<file path="config.mk">
export PLATFORM = ihp-sg13g2
export DESIGN_NAME = axis_m_pkt
export DESIGN_NICKNAME = d
export VERILOG_FILES = /design/src/rtl/axis_m_pkt.sv
export SDC_FILE = /design/constraint.sdc
export NUM_CORES = 1
export LEC_CHECK = 0
export BUFFER_PORTS_ARGS = -buffer_cell sg13g2_buf_4
export CAP_MARGIN = 25
export CORE_UTILIZATION = 52
export CTS_CLUSTER_SIZE = 8
export DETAILED_ROUTE_END_ITERATION = 10
export GPL_TIMING_DRIVEN = 0
export PLACE_DENSITY = 0.81
export SYNTH_ARGS = -nofsm -noshare
export SYNTH_HDL_FRONTEND = slang
export SYNTH_SLANG_ARGS = --single-unit
</file>
<file path="constraint.sdc">
create_clock -name clk -period 1.85 [get_ports clk]
set_input_delay 0.37 -clock clk [delete_from_list [all_inputs] [get_ports clk]]
set_output_delay 0.37 -clock clk [all_outputs]
set_load 0.05 [all_outputs]
</file>
<file path="src/rtl/axis_m_pkt.sv">
// Internal ready/valid source to AXI4-Stream master adapter.
// Frames packets by programmable beat count or early last_in, drives AXIS from a 2-entry skid.
module axis_m_pkt #(
  parameter int unsigned WIDTH = 32,
  parameter int unsigned LEN_W = 16,
  parameter int unsigned CNT_W = 16
) (
  input  logic             clk,
  input  logic             rst_n,
  input  logic [LEN_W-1:0] pkt_len,
  input  logic             valid_in,
  input  logic [WIDTH-1:0] data_in,
  input  logic             last_in,
  output logic             ready_out,
  output logic [WIDTH-1:0] m_axis_tdata,
  output logic             m_axis_tvalid,
  output logic             m_axis_tlast,
  input  logic             m_axis_tready,
  output logic [CNT_W-1:0] pkt_count
);

  typedef enum logic [1:0] {StEmpty, StOne, StFull} skid_e;

  skid_e            state_q, state_d;
  logic [WIDTH-1:0] data0_q, data0_d, data1_q, data1_d;
  logic             last0_q, last0_d, last1_q, last1_d;
  logic             valid_q, valid_d, ready_q, ready_d;
  logic [LEN_W-1:0] cnt_q, cnt_d, len_q, len_d, eff_len;
  logic [CNT_W-1:0] pkt_q, pkt_d;
  logic             accept, emit, beat_last;

  assign accept = valid_in & ready_q;
  assign emit   = valid_q & m_axis_tready;

  // Framing: length is latched on the first beat so mid-packet pkt_len changes are ignored.
  always_comb begin
    cnt_d     = cnt_q;
    len_d     = len_q;
    eff_len   = (cnt_q == '0) ? pkt_len : len_q;
    beat_last = last_in | ((eff_len != '0) & (cnt_q == eff_len - LEN_W'(1)));
    if (accept) begin
      if (cnt_q == '0) begin
        len_d = pkt_len;
      end
      if (beat_last) begin
        cnt_d = '0;
      end else if (!(&cnt_q)) begin
        cnt_d = cnt_q + LEN_W'(1);
      end
    end
  end

  always_comb begin
    state_d = state_q;
    data0_d = data0_q;
    last0_d = last0_q;
    data1_d = data1_q;
    last1_d = last1_q;
    unique case (state_q)
      StEmpty: begin
        if (accept) begin
          data0_d = data_in;
          last0_d = beat_last;
          state_d = StOne;
        end
      end
      StOne: begin
        if (accept && emit) begin
          data0_d = data_in;
          last0_d = beat_last;
        end else if (accept) begin
          data1_d = data_in;
          last1_d = beat_last;
          state_d = StFull;
        end else if (emit) begin
          state_d = StEmpty;
        end
      end
      StFull: begin
        if (emit) begin
          data0_d = data1_q;
          last0_d = last1_q;
          state_d = StOne;
        end
      end
      default: state_d = StEmpty;
    endcase
    valid_d = (state_d != StEmpty);
    ready_d = (state_d != StFull);
  end

  always_comb begin
    pkt_d = pkt_q;
    if (emit && last0_q) begin
      pkt_d = pkt_q + CNT_W'(1);
    end
  end

  always_ff @(posedge clk or negedge rst_n) begin
    if (!rst_n) begin
      state_q <= StEmpty;
      data0_q <= '0;
      last0_q <= 1'b0;
      data1_q <= '0;
      last1_q <= 1'b0;
      valid_q <= 1'b0;
      ready_q <= 1'b0;
      cnt_q   <= '0;
      len_q   <= '0;
      pkt_q   <= '0;
    end else begin
      state_q <= state_d;
      data0_q <= data0_d;
      last0_q <= last0_d;
      data1_q <= data1_d;
      last1_q <= last1_d;
      valid_q <= valid_d;
      ready_q <= ready_d;
      cnt_q   <= cnt_d;
      len_q   <= len_d;
      pkt_q   <= pkt_d;
    end
  end

  assign ready_out     = ready_q;
  assign m_axis_tdata  = data0_q;
  assign m_axis_tvalid = valid_q;
  assign m_axis_tlast  = last0_q;
  assign pkt_count     = pkt_q;

endmodule

</file>
**Word-level counts from Yosys, hierarchy flattened**

Index checks and enable logic that the tools add are counted.

- Register bits after elaboration: 118
- Bits in latches: 0
- Memory bits (writable): 0
- ROM bits: 0
- Output and inout bits: 51
- Word-level logic and storage cells: 54
- Memories: 0

- Add/sub/neg operators: 3
- $mul: 0
- Divide/modulo/power cells: 0
- $lt $le $gt $ge: 0
- Equality and inequality tests: 8
- Shift-type cells: 0
- Mux-type cells: 17
- Bitwise operators: 5
- Reductions and logical operators: 11

Operator list:

| operator | count |
|---|---|
| $mux W32 | 3 |
| $pmux W32 S3 | 1 |
| $mux W16 | 3 |
| $add A16 B1 Y16 const B | 2 |
| $eq A16 B16 Y1 | 1 |
| $logic_not A16 Y1 | 1 |
| $reduce_and A16 Y1 | 1 |
| $reduce_bool A16 Y1 | 1 |
| $sub A16 B1 Y16 const B | 1 |
| $mux W2 | 5 |
| $ne A2 B2 Y1 const B | 5 |
| $pmux W2 S3 | 1 |
| $reduce_and A4 Y1 | 1 |
| $and A1 B1 Y1 | 3 |
| $mux W1 | 3 |
| $pmux W1 S3 | 1 |
| $reduce_and A3 Y1 | 1 |
| $reduce_bool A3 Y1 | 1 |
| $eq A2 B1 Y1 const B | 1 |
| $eq A2 B2 Y1 const B | 1 |
| $logic_and A1 B1 Y1 | 2 |
| $logic_not A2 Y1 | 1 |
| $reduce_and A2 Y1 | 1 |
| $reduce_bool A2 Y1 | 1 |
| 2 further kinds | 2 |

**Logic depth before layout (Yosys ltp)**

Gate-level depths: netlist of the first run.

- Depth after elaboration: 8
- Mapped depth: 14

**Worst setup path before layout of the first run**

No wires, ideal clock.

- Path kind: input to register
- From: in pkt_len[4]
- To: reg cnt_q[10]
- Arrival time: 1.740 ns
- Path slack: -0.023 ns
- Stages on the path: 11
- Path buffers: 3
- Cells stage by stage: buf_1 > nor4_1 > and3_1 > mux2_1 > xnor2_1 > or4_1 > a221oi_1 > and4_1 > buf_8 > buf_16 > a21oi_2

- Word-level cells in the longest chain between the ends: 7

RTL lines:

| what | RTL line | source |
|---|---|---|
| start: declaration | 10 | `input logic [LEN_W-1:0] pkt_len,` |
| $mux W16 (*) | n/a |  |
| $sub A16 B1 Y16 | 40 | `beat_last = last_in \| ((eff_len != '0) & (cnt_q == eff_len - LEN_W'(1)));` |
| $eq A16 B16 Y1 | 40 |  |
| $and A1 B1 Y1 (*) | 40 |  |
| $or A1 B1 Y1 (*) | 40 |  |
| $ne A2 B2 Y1 (no line) | n/a |  |
| $reduce_and A2 Y1 (no line) | n/a |  |
| end signal: assignment | 119 | `cnt_q <= cnt_d;` |
| end: declaration | 28 | `logic [LEN_W-1:0] cnt_q, cnt_d, len_q, len_d, eff_len;` |

Every way passes the cells marked *; elsewhere a longest branch is shown, timed or not.
A chain may end at the register's enable or synchronous reset.

**Worst setup path in the final report of the first run**

- From: reg cnt_q[12]
- To: reg cnt_q[4]

- Word-level cells in the longest chain between the ends: 8

RTL lines:

| what | RTL line | source |
|---|---|---|
| $logic_not A16 Y1 | 39 | `eff_len = (cnt_q == '0) ? pkt_len : len_q;` |
| $mux W16 | n/a |  |
| $sub A16 B1 Y16 | 40 |  |
| $eq A16 B16 Y1 | 40 |  |
| $and A1 B1 Y1 | 40 |  |
| $or A1 B1 Y1 | 40 |  |
| $ne A2 B2 Y1 (no line) | n/a |  |
| $reduce_and A2 Y1 (no line) | n/a |  |

Parallel ways exist; a longest one is shown, timed or not.

==> key figures, run 1 <==
CTS
  • Root buf cell: buf_8
  • Clock transition at the registers of the reported paths: 30 ps
  • CTS H-tree lvls: 5
  • # hold bufs at CTS: 0
  • Total CTS buffers: 49
  • # clock sinks: 118
  • CTS tree: done
  • CTS Buffer Depth: 3
  • Worst-Skew Late Latency: 360 ps

Timing
  • Final count of pins violating max slew: 0
  • Hold Fails Final Rpt: 0
  • Worst setup margin: -253 ps
  • Min Tclk post-route: 2100 ps
  • Slew margin rel.: a little over four fifths
  • Max Freq: between 400 and 500 MHz
  • Final setup vio count: 18
  • Least-Margin Pin Slew: 416 ps
  • Max-fanout violation count: 1
  • Unrepaired setup endpoints after global routing: true
  • Clock skew: 7.16 ps
  • Final Cycle Share: 114%

Yosys
  • Largest cells by area after synthesis: dfrbpq_1 50%, mux2_1 10%, o21ai_1 4.4%
  • Largest family of logic cells by synthesized area: simple AND/OR/NAND/NOR gates
  • Post-synthesis compound-gate area fraction: 10.4%
  • Sequential area share after synthesis: 50.5%
  • Syn_nets: roughly 690
  • Simple-Gate Fraction of Synth Area: 19.0%
  • Syn Area/Cell: 18.1 sq um
  • XOR/XNOR share of the synthesized area: under 10%
  • FF+latch count, synth: approximately 120
  • Biggest area consumer among synthesized cells: dfrbpq_1
  • Area share of the largest cell type after synthesis: 50.5%
  • Synth cell types: 33
  • Netlist Area Pre-Place: 0.0115 sq mm
  • Post-synthesis mux area share: 10.3%
  • Synth Warn #: 1
  • Mapped Cells: 632

Worst setup path
  • CP Data Required Time: 2080 ps
  • Element type at the critical path end: flop
  • Crit path launch type: flop
  • Crit path arrival time: between 2000 and 2500 ps
  • Reg2Reg Depth: 15
  • Crit-path max FO: 8
  • WS Path Type: reg -> reg

Detailed routing
  • Post-route DRC: 0
  • Remaining antenna violation count: 0
  • Routed WL: 24.6 mm
  • WL/cell: roughly 29 um
  • Vias: 5434
  • Vias per std cell: approximately 6.3
  • Initial DRC count: 303
  • First-pass DRT Iterations: 4

GRT
  • GRT Total Usage: 9.94%
  • Initial antenna violation count: 0
  • First-pass GRT wire length: around 39 mm
  • Largest net degree at the start of global routing: 17
  • GRT overflow: 0
  • Vias in the first global route: 5489

Placed design
  • DP Cell Count: 780
  • GP Congestion: 0.470
  • Placed wire-length estimate: 18.1 mm
  • # port buffers: 102

Floorplanning
  • Initial core utilization: 53.9%
  • # IOs: 104
  • Die area: 0.0336 sq mm
  • Cell Rows: 38
  • Placeable Area: 0.0212 sq mm
  • Die W: 183 um
  • Well Taps: 0
  • Die Y-Extent: 183 um

Power
  • Lkg Pwr: 529 nW
  • Tot Pwr: between 10 and 15 mW
  • PwrDens: 863 mW/mm^2
  • Max IR drop VDD: between 0.01 and 0.015 V

Worst hold path
  • Hold Crit Depth: 3
  • Hold Path Class: in -> reg

Finish
  • Post-layout nets: about 900
  • Area grow syn2layout: 32.5%
  • N_diodes: 0
  • Finished Layout Cells: 856
  • Share of layout cells above drive strength 1: a little under a quarter

Flow run
  • Max_cap viols: 0

Outcome
  • Failing checks: fanout limit, setup timing
  • Status: finished, violations left
[layout make-up]
class,instances,area [sq um]
multi-input cells,450,5050
fillers,882,6070
clock buffers,49,1500
repair buffers,166,2110
flip-flops and latches,118,5790
inverters,15,81.6
clock inverters,10,54.4
plain buffers,48,577
[layer usage]
layer / up-vias / wire length [um] / global-route usage, %
Metal5: - / 11 / 0
Metal4: 2 / 999 / 0.200
Metal1: 2745 / - / -
Metal3: 179 / 10000 / 14.4
Metal2: 2508 / 13600 / 26.5
[placed cells by master, fill, tap and decap left out, types with 6 or more instances in the layout]
cell,count
buf_2,8
mux2_1,63
nor2b_1,7
dfrbpq_1,113
nor2_1,14
inv_1,25
o21ai_1,56
nand4_1,9
and2_1,41
buf_1,86
a21oi_2,10
nand3_1,28
nand2b_1,11
xor2_1,7
buf_8,40
nor4_1,8
a21oi_1,43
buf_16,22
nor3_1,12
nand2_1,67
and4_1,6
nor4_2,7
xnor2_1,26
buf_4,107
[critical path, cell delays in order, from the launching register on]
cell,delay (ps)
dfrbpq_2,180
buf_8,80
nor4_2,160
nand4_1,160
buf_4,130
buf_16,80
buf_16,70
mux2_1,140
xnor2_1,130
or2_1,120
a221oi_1,220
and4_1,220
buf_8,90
buf_16,60
buf_16,70
a21oi_2,50
[synthesized netlist by cell type (all sizes together)]
library cell  number
buf               49
xor2               7
dfrbpq           118
or4                5
nand2             67
a22oi              2
nand4              9
a21oi             53
or2                3
xnor2             26
inv               15
and4               6
and3               5
nand3b             4
nor2              14
and2              41
nor3              13
o21ai             56
nor2b              7
nor4              15
nand2b            11
nand3             28
a221oi             4
mux2              63
mux4               1
or3                5
a21o               5
[power breakdown]
part / switching, mW / internal, mW
registers: 0.444 / 4.87
clock network: 1.03 / 2.57
logic: 2.21 / 1.97
[sequential cells by signal, indices dropped and copies added (netlist names)]
| signal | count |
|---|---|
| data1_q | 32 |
| m_axis_tdata | 32 |
| cnt_q | 16 |
| len_q | 16 |
| pkt_count | 16 |
| state_q | 2 |
| last1_q | 1 |
| m_axis_tlast | 1 |
| m_axis_tvalid | 1 |
| ready_out | 1 |
[worst paths after layout]
kind	from	to	slack, ps
max	cnt_q[12]	cnt_q[4]	-250
min	pkt_len[11]	len_q[11]	190
max reg2reg	cnt_q[12]	cnt_q[4]	-250
min reg2reg	m_axis_tdata[2]	m_axis_tdata[2]	290
max in group asynchronous	rst_n	cnt_q[14]	720
min in group asynchronous	rst_n	pkt_count[2]	560
[through the flow]
step	hold WS, ps	cell area (sq um)	setup TNS (ps)	util [%]	setup slack, ps
floorplan	281	11500	0	-	10.1
global placement	274	12900	-2490	60.9	-227
detailed placement	279	13300	-11870	62.5	-694
CTS	168	15100	-3060	71.1	-199
global route	177	15200	-6630	71.4	-396
finish	193	15200	-4110	71.4	-253
[logic make-up after synthesis]
group | Yosys count
and+or+nand+nor | 233
AOI/OAI and AO/OA | 120
DFF | 118
muxes | 64
buffers and inverters | 64
xor gates and xnor gates | 33
[what timing repair did]
action                                  4_1_cts  5_1_grt
hold endpoints to repair                      0        0
gates resized for setup                      24        6
setup buffers                                11        7
pin swaps                                     9        8
endpoints found under the setup margin       27       25
cloned                                        0        0
Note: power is estimated with default switching activity, not from simulation.
==> run 2, diff against run 1 <==
--- a/config.mk
+++ b/config.mk
@@ -7,7 +7,9 @@
 export LEC_CHECK = 0
 export BUFFER_PORTS_ARGS = -buffer_cell sg13g2_buf_4
 export CAP_MARGIN = 25
-export CORE_UTILIZATION = 52
+export CELL_PAD_IN_SITES_DETAIL_PLACEMENT = 1
+export CELL_PAD_IN_SITES_GLOBAL_PLACEMENT = 1
+export CORE_UTILIZATION = 42
 export CTS_CLUSTER_SIZE = 8
 export DETAILED_ROUTE_END_ITERATION = 10
 export GPL_TIMING_DRIVEN = 0
==> run 2 against run 1 <==
Against the previous run:
- count of clock-buffer cells in the layout unchanged
- setup slack improved by 68 ps
- maximum frequency increased by 3.3%
- hold slack got worse by 11 ps
- the flow still finishes with violations (fanout limit, setup timing)
- via count increased by 2.0%
- register-to-register slack improved by 70 ps
- total power increased by 1.1%
- sequential cell count unchanged
- sequential share of layout area increased by 0.12 points
- largest power group unchanged
- die area increased by 19%
- cell count decreased by 0.23%
- routed wire length increased by 14%
==> key figures, run 2 (synthesized netlist as in run 1, its figures left out) <==
Finish
  • Share of layout cells above drive strength 1: approximately a quarter
  • Cell area after layout: 0.0151 sq mm
  • Post-layout nets: 899
  • Most frequent cells in the layout: 107 x dfrbpq_1, 106 x buf_4, 84 x buf_1, 66 x nand2_1, 63 x mux2_1
  • N_diodes: 0
  • Multi-input logic area: a little over 0.005 sq mm
  • FF+latch area: 0.00580 sq mm
  • Fill count: 1670
  • Finished Layout Cells: 854
  • Area grow syn2layout: 32.3%
  • Commonest non-fill, non-tap cell in the layout: dfrbpq_1
  • Core Util, Final: 56.6%

Floorplanning
  • Placeable Area: between 0.02 and 0.03 sq mm
  • Die Y-Extent: 200 um
  • Well Taps: 0
  • Initial core utilization: 42.8%
  • # IOs: 104
  • Cell Rows: 43
  • Die area: around 0.04 sq mm
  • Die W: about 200 um

Flow run
  • Max_cap viols: 0

Power
  • Tot Pwr: 13.2 mW
  • Lkg Pwr: 773 nW
  • Max IR drop VDD: 0.0217 V
  • PwrDens: 874 mW/mm^2

Detailed routing
  • WL/cell: about 33 um
  • First-pass DRT Iterations: 4
  • Remaining antenna violation count: 0
  • Initial DRC count: 238
  • Routed WL: 28.1 mm
  • Vias per std cell: 6.49
  • Vias: 5540
  • Post-route DRC: 0

Timing
  • Max Freq: 491 MHz
  • Min Tclk post-route: 2040 ps
  • Least-Margin Pin Slew: roughly 330 ps
  • Max-fanout violation count: 1
  • Unrepaired setup endpoints after global routing: true
  • Setup_tns: -2930 ps
  • Final Cycle Share: 110%
  • Final setup vio count: 18
  • Worst setup margin: -185 ps
  • Slew margin rel.: 86.8%
  • Final count of pins violating max slew: 0
  • Clock skew: 9.98 ps
  • Hold Fails Final Rpt: 0

Worst setup path
  • Crit path launch type: flop
  • Crit path cell chain: buf_8 > nor4_2 > nand4_1 > buf_4 > buf_16 > buf_16 > buf_1 > mux2_1 > xnor2_1 > or4_1 > a21oi_1 > and4_1 > buf_8 > buf_16 > buf_16 > a21oi_2
  • Reg2reg setup slack: -190 ps
  • Slowest cell on crit path: and4_1
  • Reg2reg start: cnt_q[0]
  • Critical R2R Capture: cnt_q[4]
  • WS Path Type: reg -> reg
  • Family with the most delay on the worst path: buffers and inverters
  • Crit-path max FO: 8
  • Element type at the critical path end: flop
  • Worst path bufs/invs: 8
  • CP Data Required Time: 2080 ps
  • Reg2Reg Depth: 16
  • Crit path arrival time: 2270 ps
  • CP most frequent cell: buf_16
  • Slowest Stage Delay on Critical Path: about 190 ps

Placed design
  • DP Cell Count: 780
  • # port buffers: 102
  • GP Congestion: 0.478
  • Post-DP Area: 0.0133 sq mm
  • Placed wire-length estimate: 20.5 mm

CTS
  • CTS Buffer Depth: 3
  • Clock transition at the registers of the reported paths: 20 ps
  • Worst-Skew Late Latency: 370 ps
  • CTS tree: done
  • # hold bufs at CTS: 0
  • # clock sinks: 118
  • CTS H-tree lvls: 5
  • Total CTS buffers: 49
  • Root buf cell: buf_8

GRT
  • Grt Metal2 use: between 20% and 30%
  • Largest net degree at the start of global routing: 17
  • Vias in the first global route: 5942
  • GRT overflow: 0
  • Initial antenna violation count: 0
  • Metal3 usage: 13.7%
  • Busiest layer in global routing: Metal2
  • Metal4 usage: 0.233%
  • GRT Total Usage: about a tenth
  • First-pass GRT wire length: 43.1 mm

Worst hold path
  • Hold Path Sink: len_q[9]
  • Hold Path Class: in -> reg
  • Worst hold start: pkt_len[9]
  • Hold Crit Depth: 3

Outcome
  • Status: finished, violations left
  • Failing checks: fanout limit, setup timing
[run 2: changes by cell type in the layout (fill, tap and decap cells not counted), moves of 2 or more]
cell      delta
dfrbpq_2     +6
buf_1        -2
nor4_2       +2
nor4_1       -2
dfrbpq_1     -6
buf_2        +2
[run 2: per-stage QoR]
stage / worst slack (ps) / hold slack (ps)
global route: -306 / 154
finish: -185 / 182
CTS: -188 / 169
global placement: -247 / 275
floorplan: 10.1 / 281
detailed placement: -764 / 281
[run 2: worst min-delay path: stages]
cell and delay [ps]:
buf_4 60, nand2_1 40, o21ai_1 40
[run 2: area by class of cell]
| type | instances | share of cell area [%] |
|---|---|---|
| clock buffers | 49 | 9.93 |
| plain buffers | 45 | 3.25 |
| multi-input cells | 450 | 33.5 |
| inverters | 15 | 0.539 |
| clock inverters | 10 | 0.359 |
| repair buffers | 167 | 14.1 |
| flip-flops and latches | 118 | 38.3 |
[run 2: routing by layer]
metal | share of wire, % | wire, um | vias to the layer above
Metal1 | - | - | 2751
Metal2 | 56 | 15800 | 2690
Metal3 | 41 | 11700 | 99
Metal4 | 2.1 | 585 | 0
Metal5 | 0 | 0 | -
[run 2: repair_timing]
| item | CTS | global route |
|---|---|---|
| resized for setup | 27 | 14 |
| endpoints found under the setup margin | 34 | 32 |
| pin swaps | 10 | 10 |
| setup buffers | 14 | 5 |
[run 2: power breakdown]
part           internal [mW]  switching, mW
Combinational           1.98           2.31
Sequential              4.87          0.462
Clock                   2.58           1.04
[run 2: how the worst max path moves through the flow]
stage | cells past startpoint | slack, ps | from | to
final | 16 | -190 | cnt_q[0] | cnt_q[4]
after global routing | 15 | -310 | cnt_q[0] | cnt_q[5]
after CTS | 15 | -190 | cnt_q[0] | cnt_q[4]
after detailed placement | 15 | -760 | cnt_q[6] | cnt_q[7]
after global placement | 11 | -250 | m_axis_tready | pkt_count[15]
after floorplan | 10 | 10 | m_axis_tvalid | pkt_count[15]
==> run 3, diff against run 2 <==
--- a/config.mk
+++ b/config.mk
@@ -9,11 +9,12 @@
 export CAP_MARGIN = 25
 export CELL_PAD_IN_SITES_DETAIL_PLACEMENT = 1
 export CELL_PAD_IN_SITES_GLOBAL_PLACEMENT = 1
-export CORE_UTILIZATION = 42
+export CORE_UTILIZATION = 43
+export CTS_BUF_LIST = sg13g2_buf_8
 export CTS_CLUSTER_SIZE = 8
 export DETAILED_ROUTE_END_ITERATION = 10
 export GPL_TIMING_DRIVEN = 0
-export PLACE_DENSITY = 0.81
+export PLACE_DENSITY = 0.83
 export SYNTH_ARGS = -nofsm -noshare
 export SYNTH_HDL_FRONTEND = slang
 export SYNTH_SLANG_ARGS = --single-unit
==> run 3 against run 2 <==
Against the previous run:
- the flow still finishes with violations (fanout limit, setup timing)
- sequential share of layout area increased by 0.48 points
- count of clock-buffer cells in the layout is the same
- final area is 1.3% lower
- maximum frequency fell by 3.7%
- via count up 3.0%
- utilization rose by 1.3 points
- sequential cell count did not move
- combinational power rose by 2%
- die area down 1.9%
- critical path type unchanged
==> key figures, run 3 (synthesized netlist as in run 1, its figures left out) <==
Worst setup path
  • Crit-path max FO: 8
  • Crit path arrival time: 2280 ps
  • CP Data Required Time: 2010 ps
  • Element type at the critical path end: flop
  • Crit path launch type: flop
  • WS Path Type: reg -> reg

Timing
  • Final count of pins violating max slew: 0
  • Final setup vio count: 18
  • Worst setup margin: -264 ps
  • Final Cycle Share: 114%
  • Unrepaired setup endpoints after global routing: true
  • Least-Margin Pin Slew: 278 ps
  • Max Freq: around 470 MHz
  • Max-fanout violation count: 1
  • Setup_tns: -4340 ps
  • Hold Fails Final Rpt: 0
  • Min Tclk post-route: 2110 ps
  • Clock skew: 12.2 ps
  • Slew margin rel.: 88.9%

Finish
  • Fill count: 1646
  • Area grow syn2layout: 30.5%
  • Share of layout cells above drive strength 1: 23.8%
  • Most frequent cells in the layout: 110 x dfrbpq_1, 107 x buf_4, 97 x buf_1, 66 x nand2_1, 62 x mux2_1
  • Commonest non-fill, non-tap cell in the layout: dfrbpq_1
  • FF+latch area: 0.00580 sq mm
  • Finished Layout Cells: 866
  • Post-layout nets: slightly above 900
  • N_diodes: 0
  • Multi-input logic area: 0.00507 sq mm

Detailed routing
  • Routed WL: 27.8 mm
  • Wire length on Metal2: 16.0 mm
  • Post-route DRC: 0
  • Vias per std cell: 6.59
  • Remaining antenna violation count: 0
  • First-pass DRT Iterations: 4
  • Initial DRC count: approximately 370
  • Metal4 routed WL: 637 um
  • Metal3 wire length: 11.1 mm
  • WL/cell: 32.0 um
  • Vias: 5706

Outcome
  • Failing checks: fanout limit, setup timing
  • Status: finished, violations left

CTS
  • CTS tree: done
  • # hold bufs at CTS: 0
  • CTS H-tree lvls: 5
  • Clock transition at the registers of the reported paths: 20 ps
  • CTS Buffer Depth: 3
  • # clock sinks: approximately 120
  • Root buf cell: buf_8
  • Worst-Skew Late Latency: 310 ps
  • Total CTS buffers: 49

GRT
  • Vias in the first global route: 5805
  • Largest net degree at the start of global routing: 17
  • GRT overflow: 0
  • First-pass GRT wire length: 42.8 mm
  • Initial antenna violation count: 0
  • GRT Total Usage: under 10%

Floorplanning
  • Die Y-Extent: 198 um
  • # IOs: between 100 and 150
  • Placeable Area: 0.0258 sq mm
  • Initial core utilization: 44.3%
  • Die W: approximately 200 um
  • Cell Rows: 42
  • Die area: around 0.039 sq mm
  • Well Taps: 0

Power
  • Max IR drop VDD: 0.0133 V
  • Lkg Pwr: 713 nW
  • PwrDens: approximately 840 mW/mm^2
  • Tot Pwr: 12.6 mW

Flow run
  • Max_cap viols: 0

Placed design
  • GP Congestion: 0.469
  • DP Cell Count: 781
  • Placed wire-length estimate: approximately 20 mm
  • # port buffers: 102
  • Setup WS pre-CTS: -748 ps

Worst hold path
  • Hold Path Class: in -> reg
-- run 3: power breakdown --
group          switching [mW]  internal (mW)  total (mW)
Clock                   0.939           1.95        2.89
Sequential              0.470           4.87        5.34
Combinational            2.33           2.03        4.36
Total                    3.74           8.84        12.6
-- run 3: routing by layer --
layer	GRT usage, %	share of wire [%]	up-vias
Metal2	26.2	58	2785
Metal4	0.0790	2.3	0
Metal5	0	0	-
Metal1	-	-	2775
Metal3	13.2	40	146
-- run 3: layout make-up --
class	instances	area share (%)
repair buffers	177	14.7
plain buffers	47	3.95
clock buffers	49	7.73
flip-flops and latches	118	38.8
inverters	15	0.546
multi-input cells	450	33.9
clock inverters	10	0.364
-- run 3: worst max-delay path, cell delays in order, from the launching register on --
cell and delay, ps:
dfrbpq_2 180, buf_8 80, nor4_2 160, nand4_1 180
buf_4 140, buf_16 80, buf_16 80, mux2_2 160
buf_1 80, nor3_1 140, xnor2_1 90, a21oi_1 130
and4_1 210, buf_8 90, buf_16 70, buf_16 70
a21oi_2 60
-- run 3: what timing repair did --
action / CTS / global route
setup buffers: 16 / 13
pin swaps: 13 / 9
gates resized for setup: 28 / 12
setup endpoints to repair: 34 / 29
-- run 3: final timing paths --
check | start | end | slack (ps) | cells after the start
max reg2reg | cnt_q[12] | cnt_q[12] | -260 | 16
max in group asynchronous | rst_n | m_axis_tdata[0] | 650 | 5
min reg2reg | m_axis_tdata[14] | m_axis_tdata[14] | 290 | 2
min in group asynchronous | rst_n | len_q[15] | 500 | 2
max | cnt_q[12] | cnt_q[12] | -260 | 16
min | pkt_len[11] | len_q[11] | 250 | 3
-- run 3: per-stage QoR --
step	hold slack, ps	util, %	cell area, sq um
2_1_floorplan	281	-	11500
3_3_place_gp	273	50.1	12900
3_5_place_dp	280	51.4	13300
4_1_cts	218	57.1	14800
5_1_grt	218	57.9	14900
6_report	246	57.9	14900
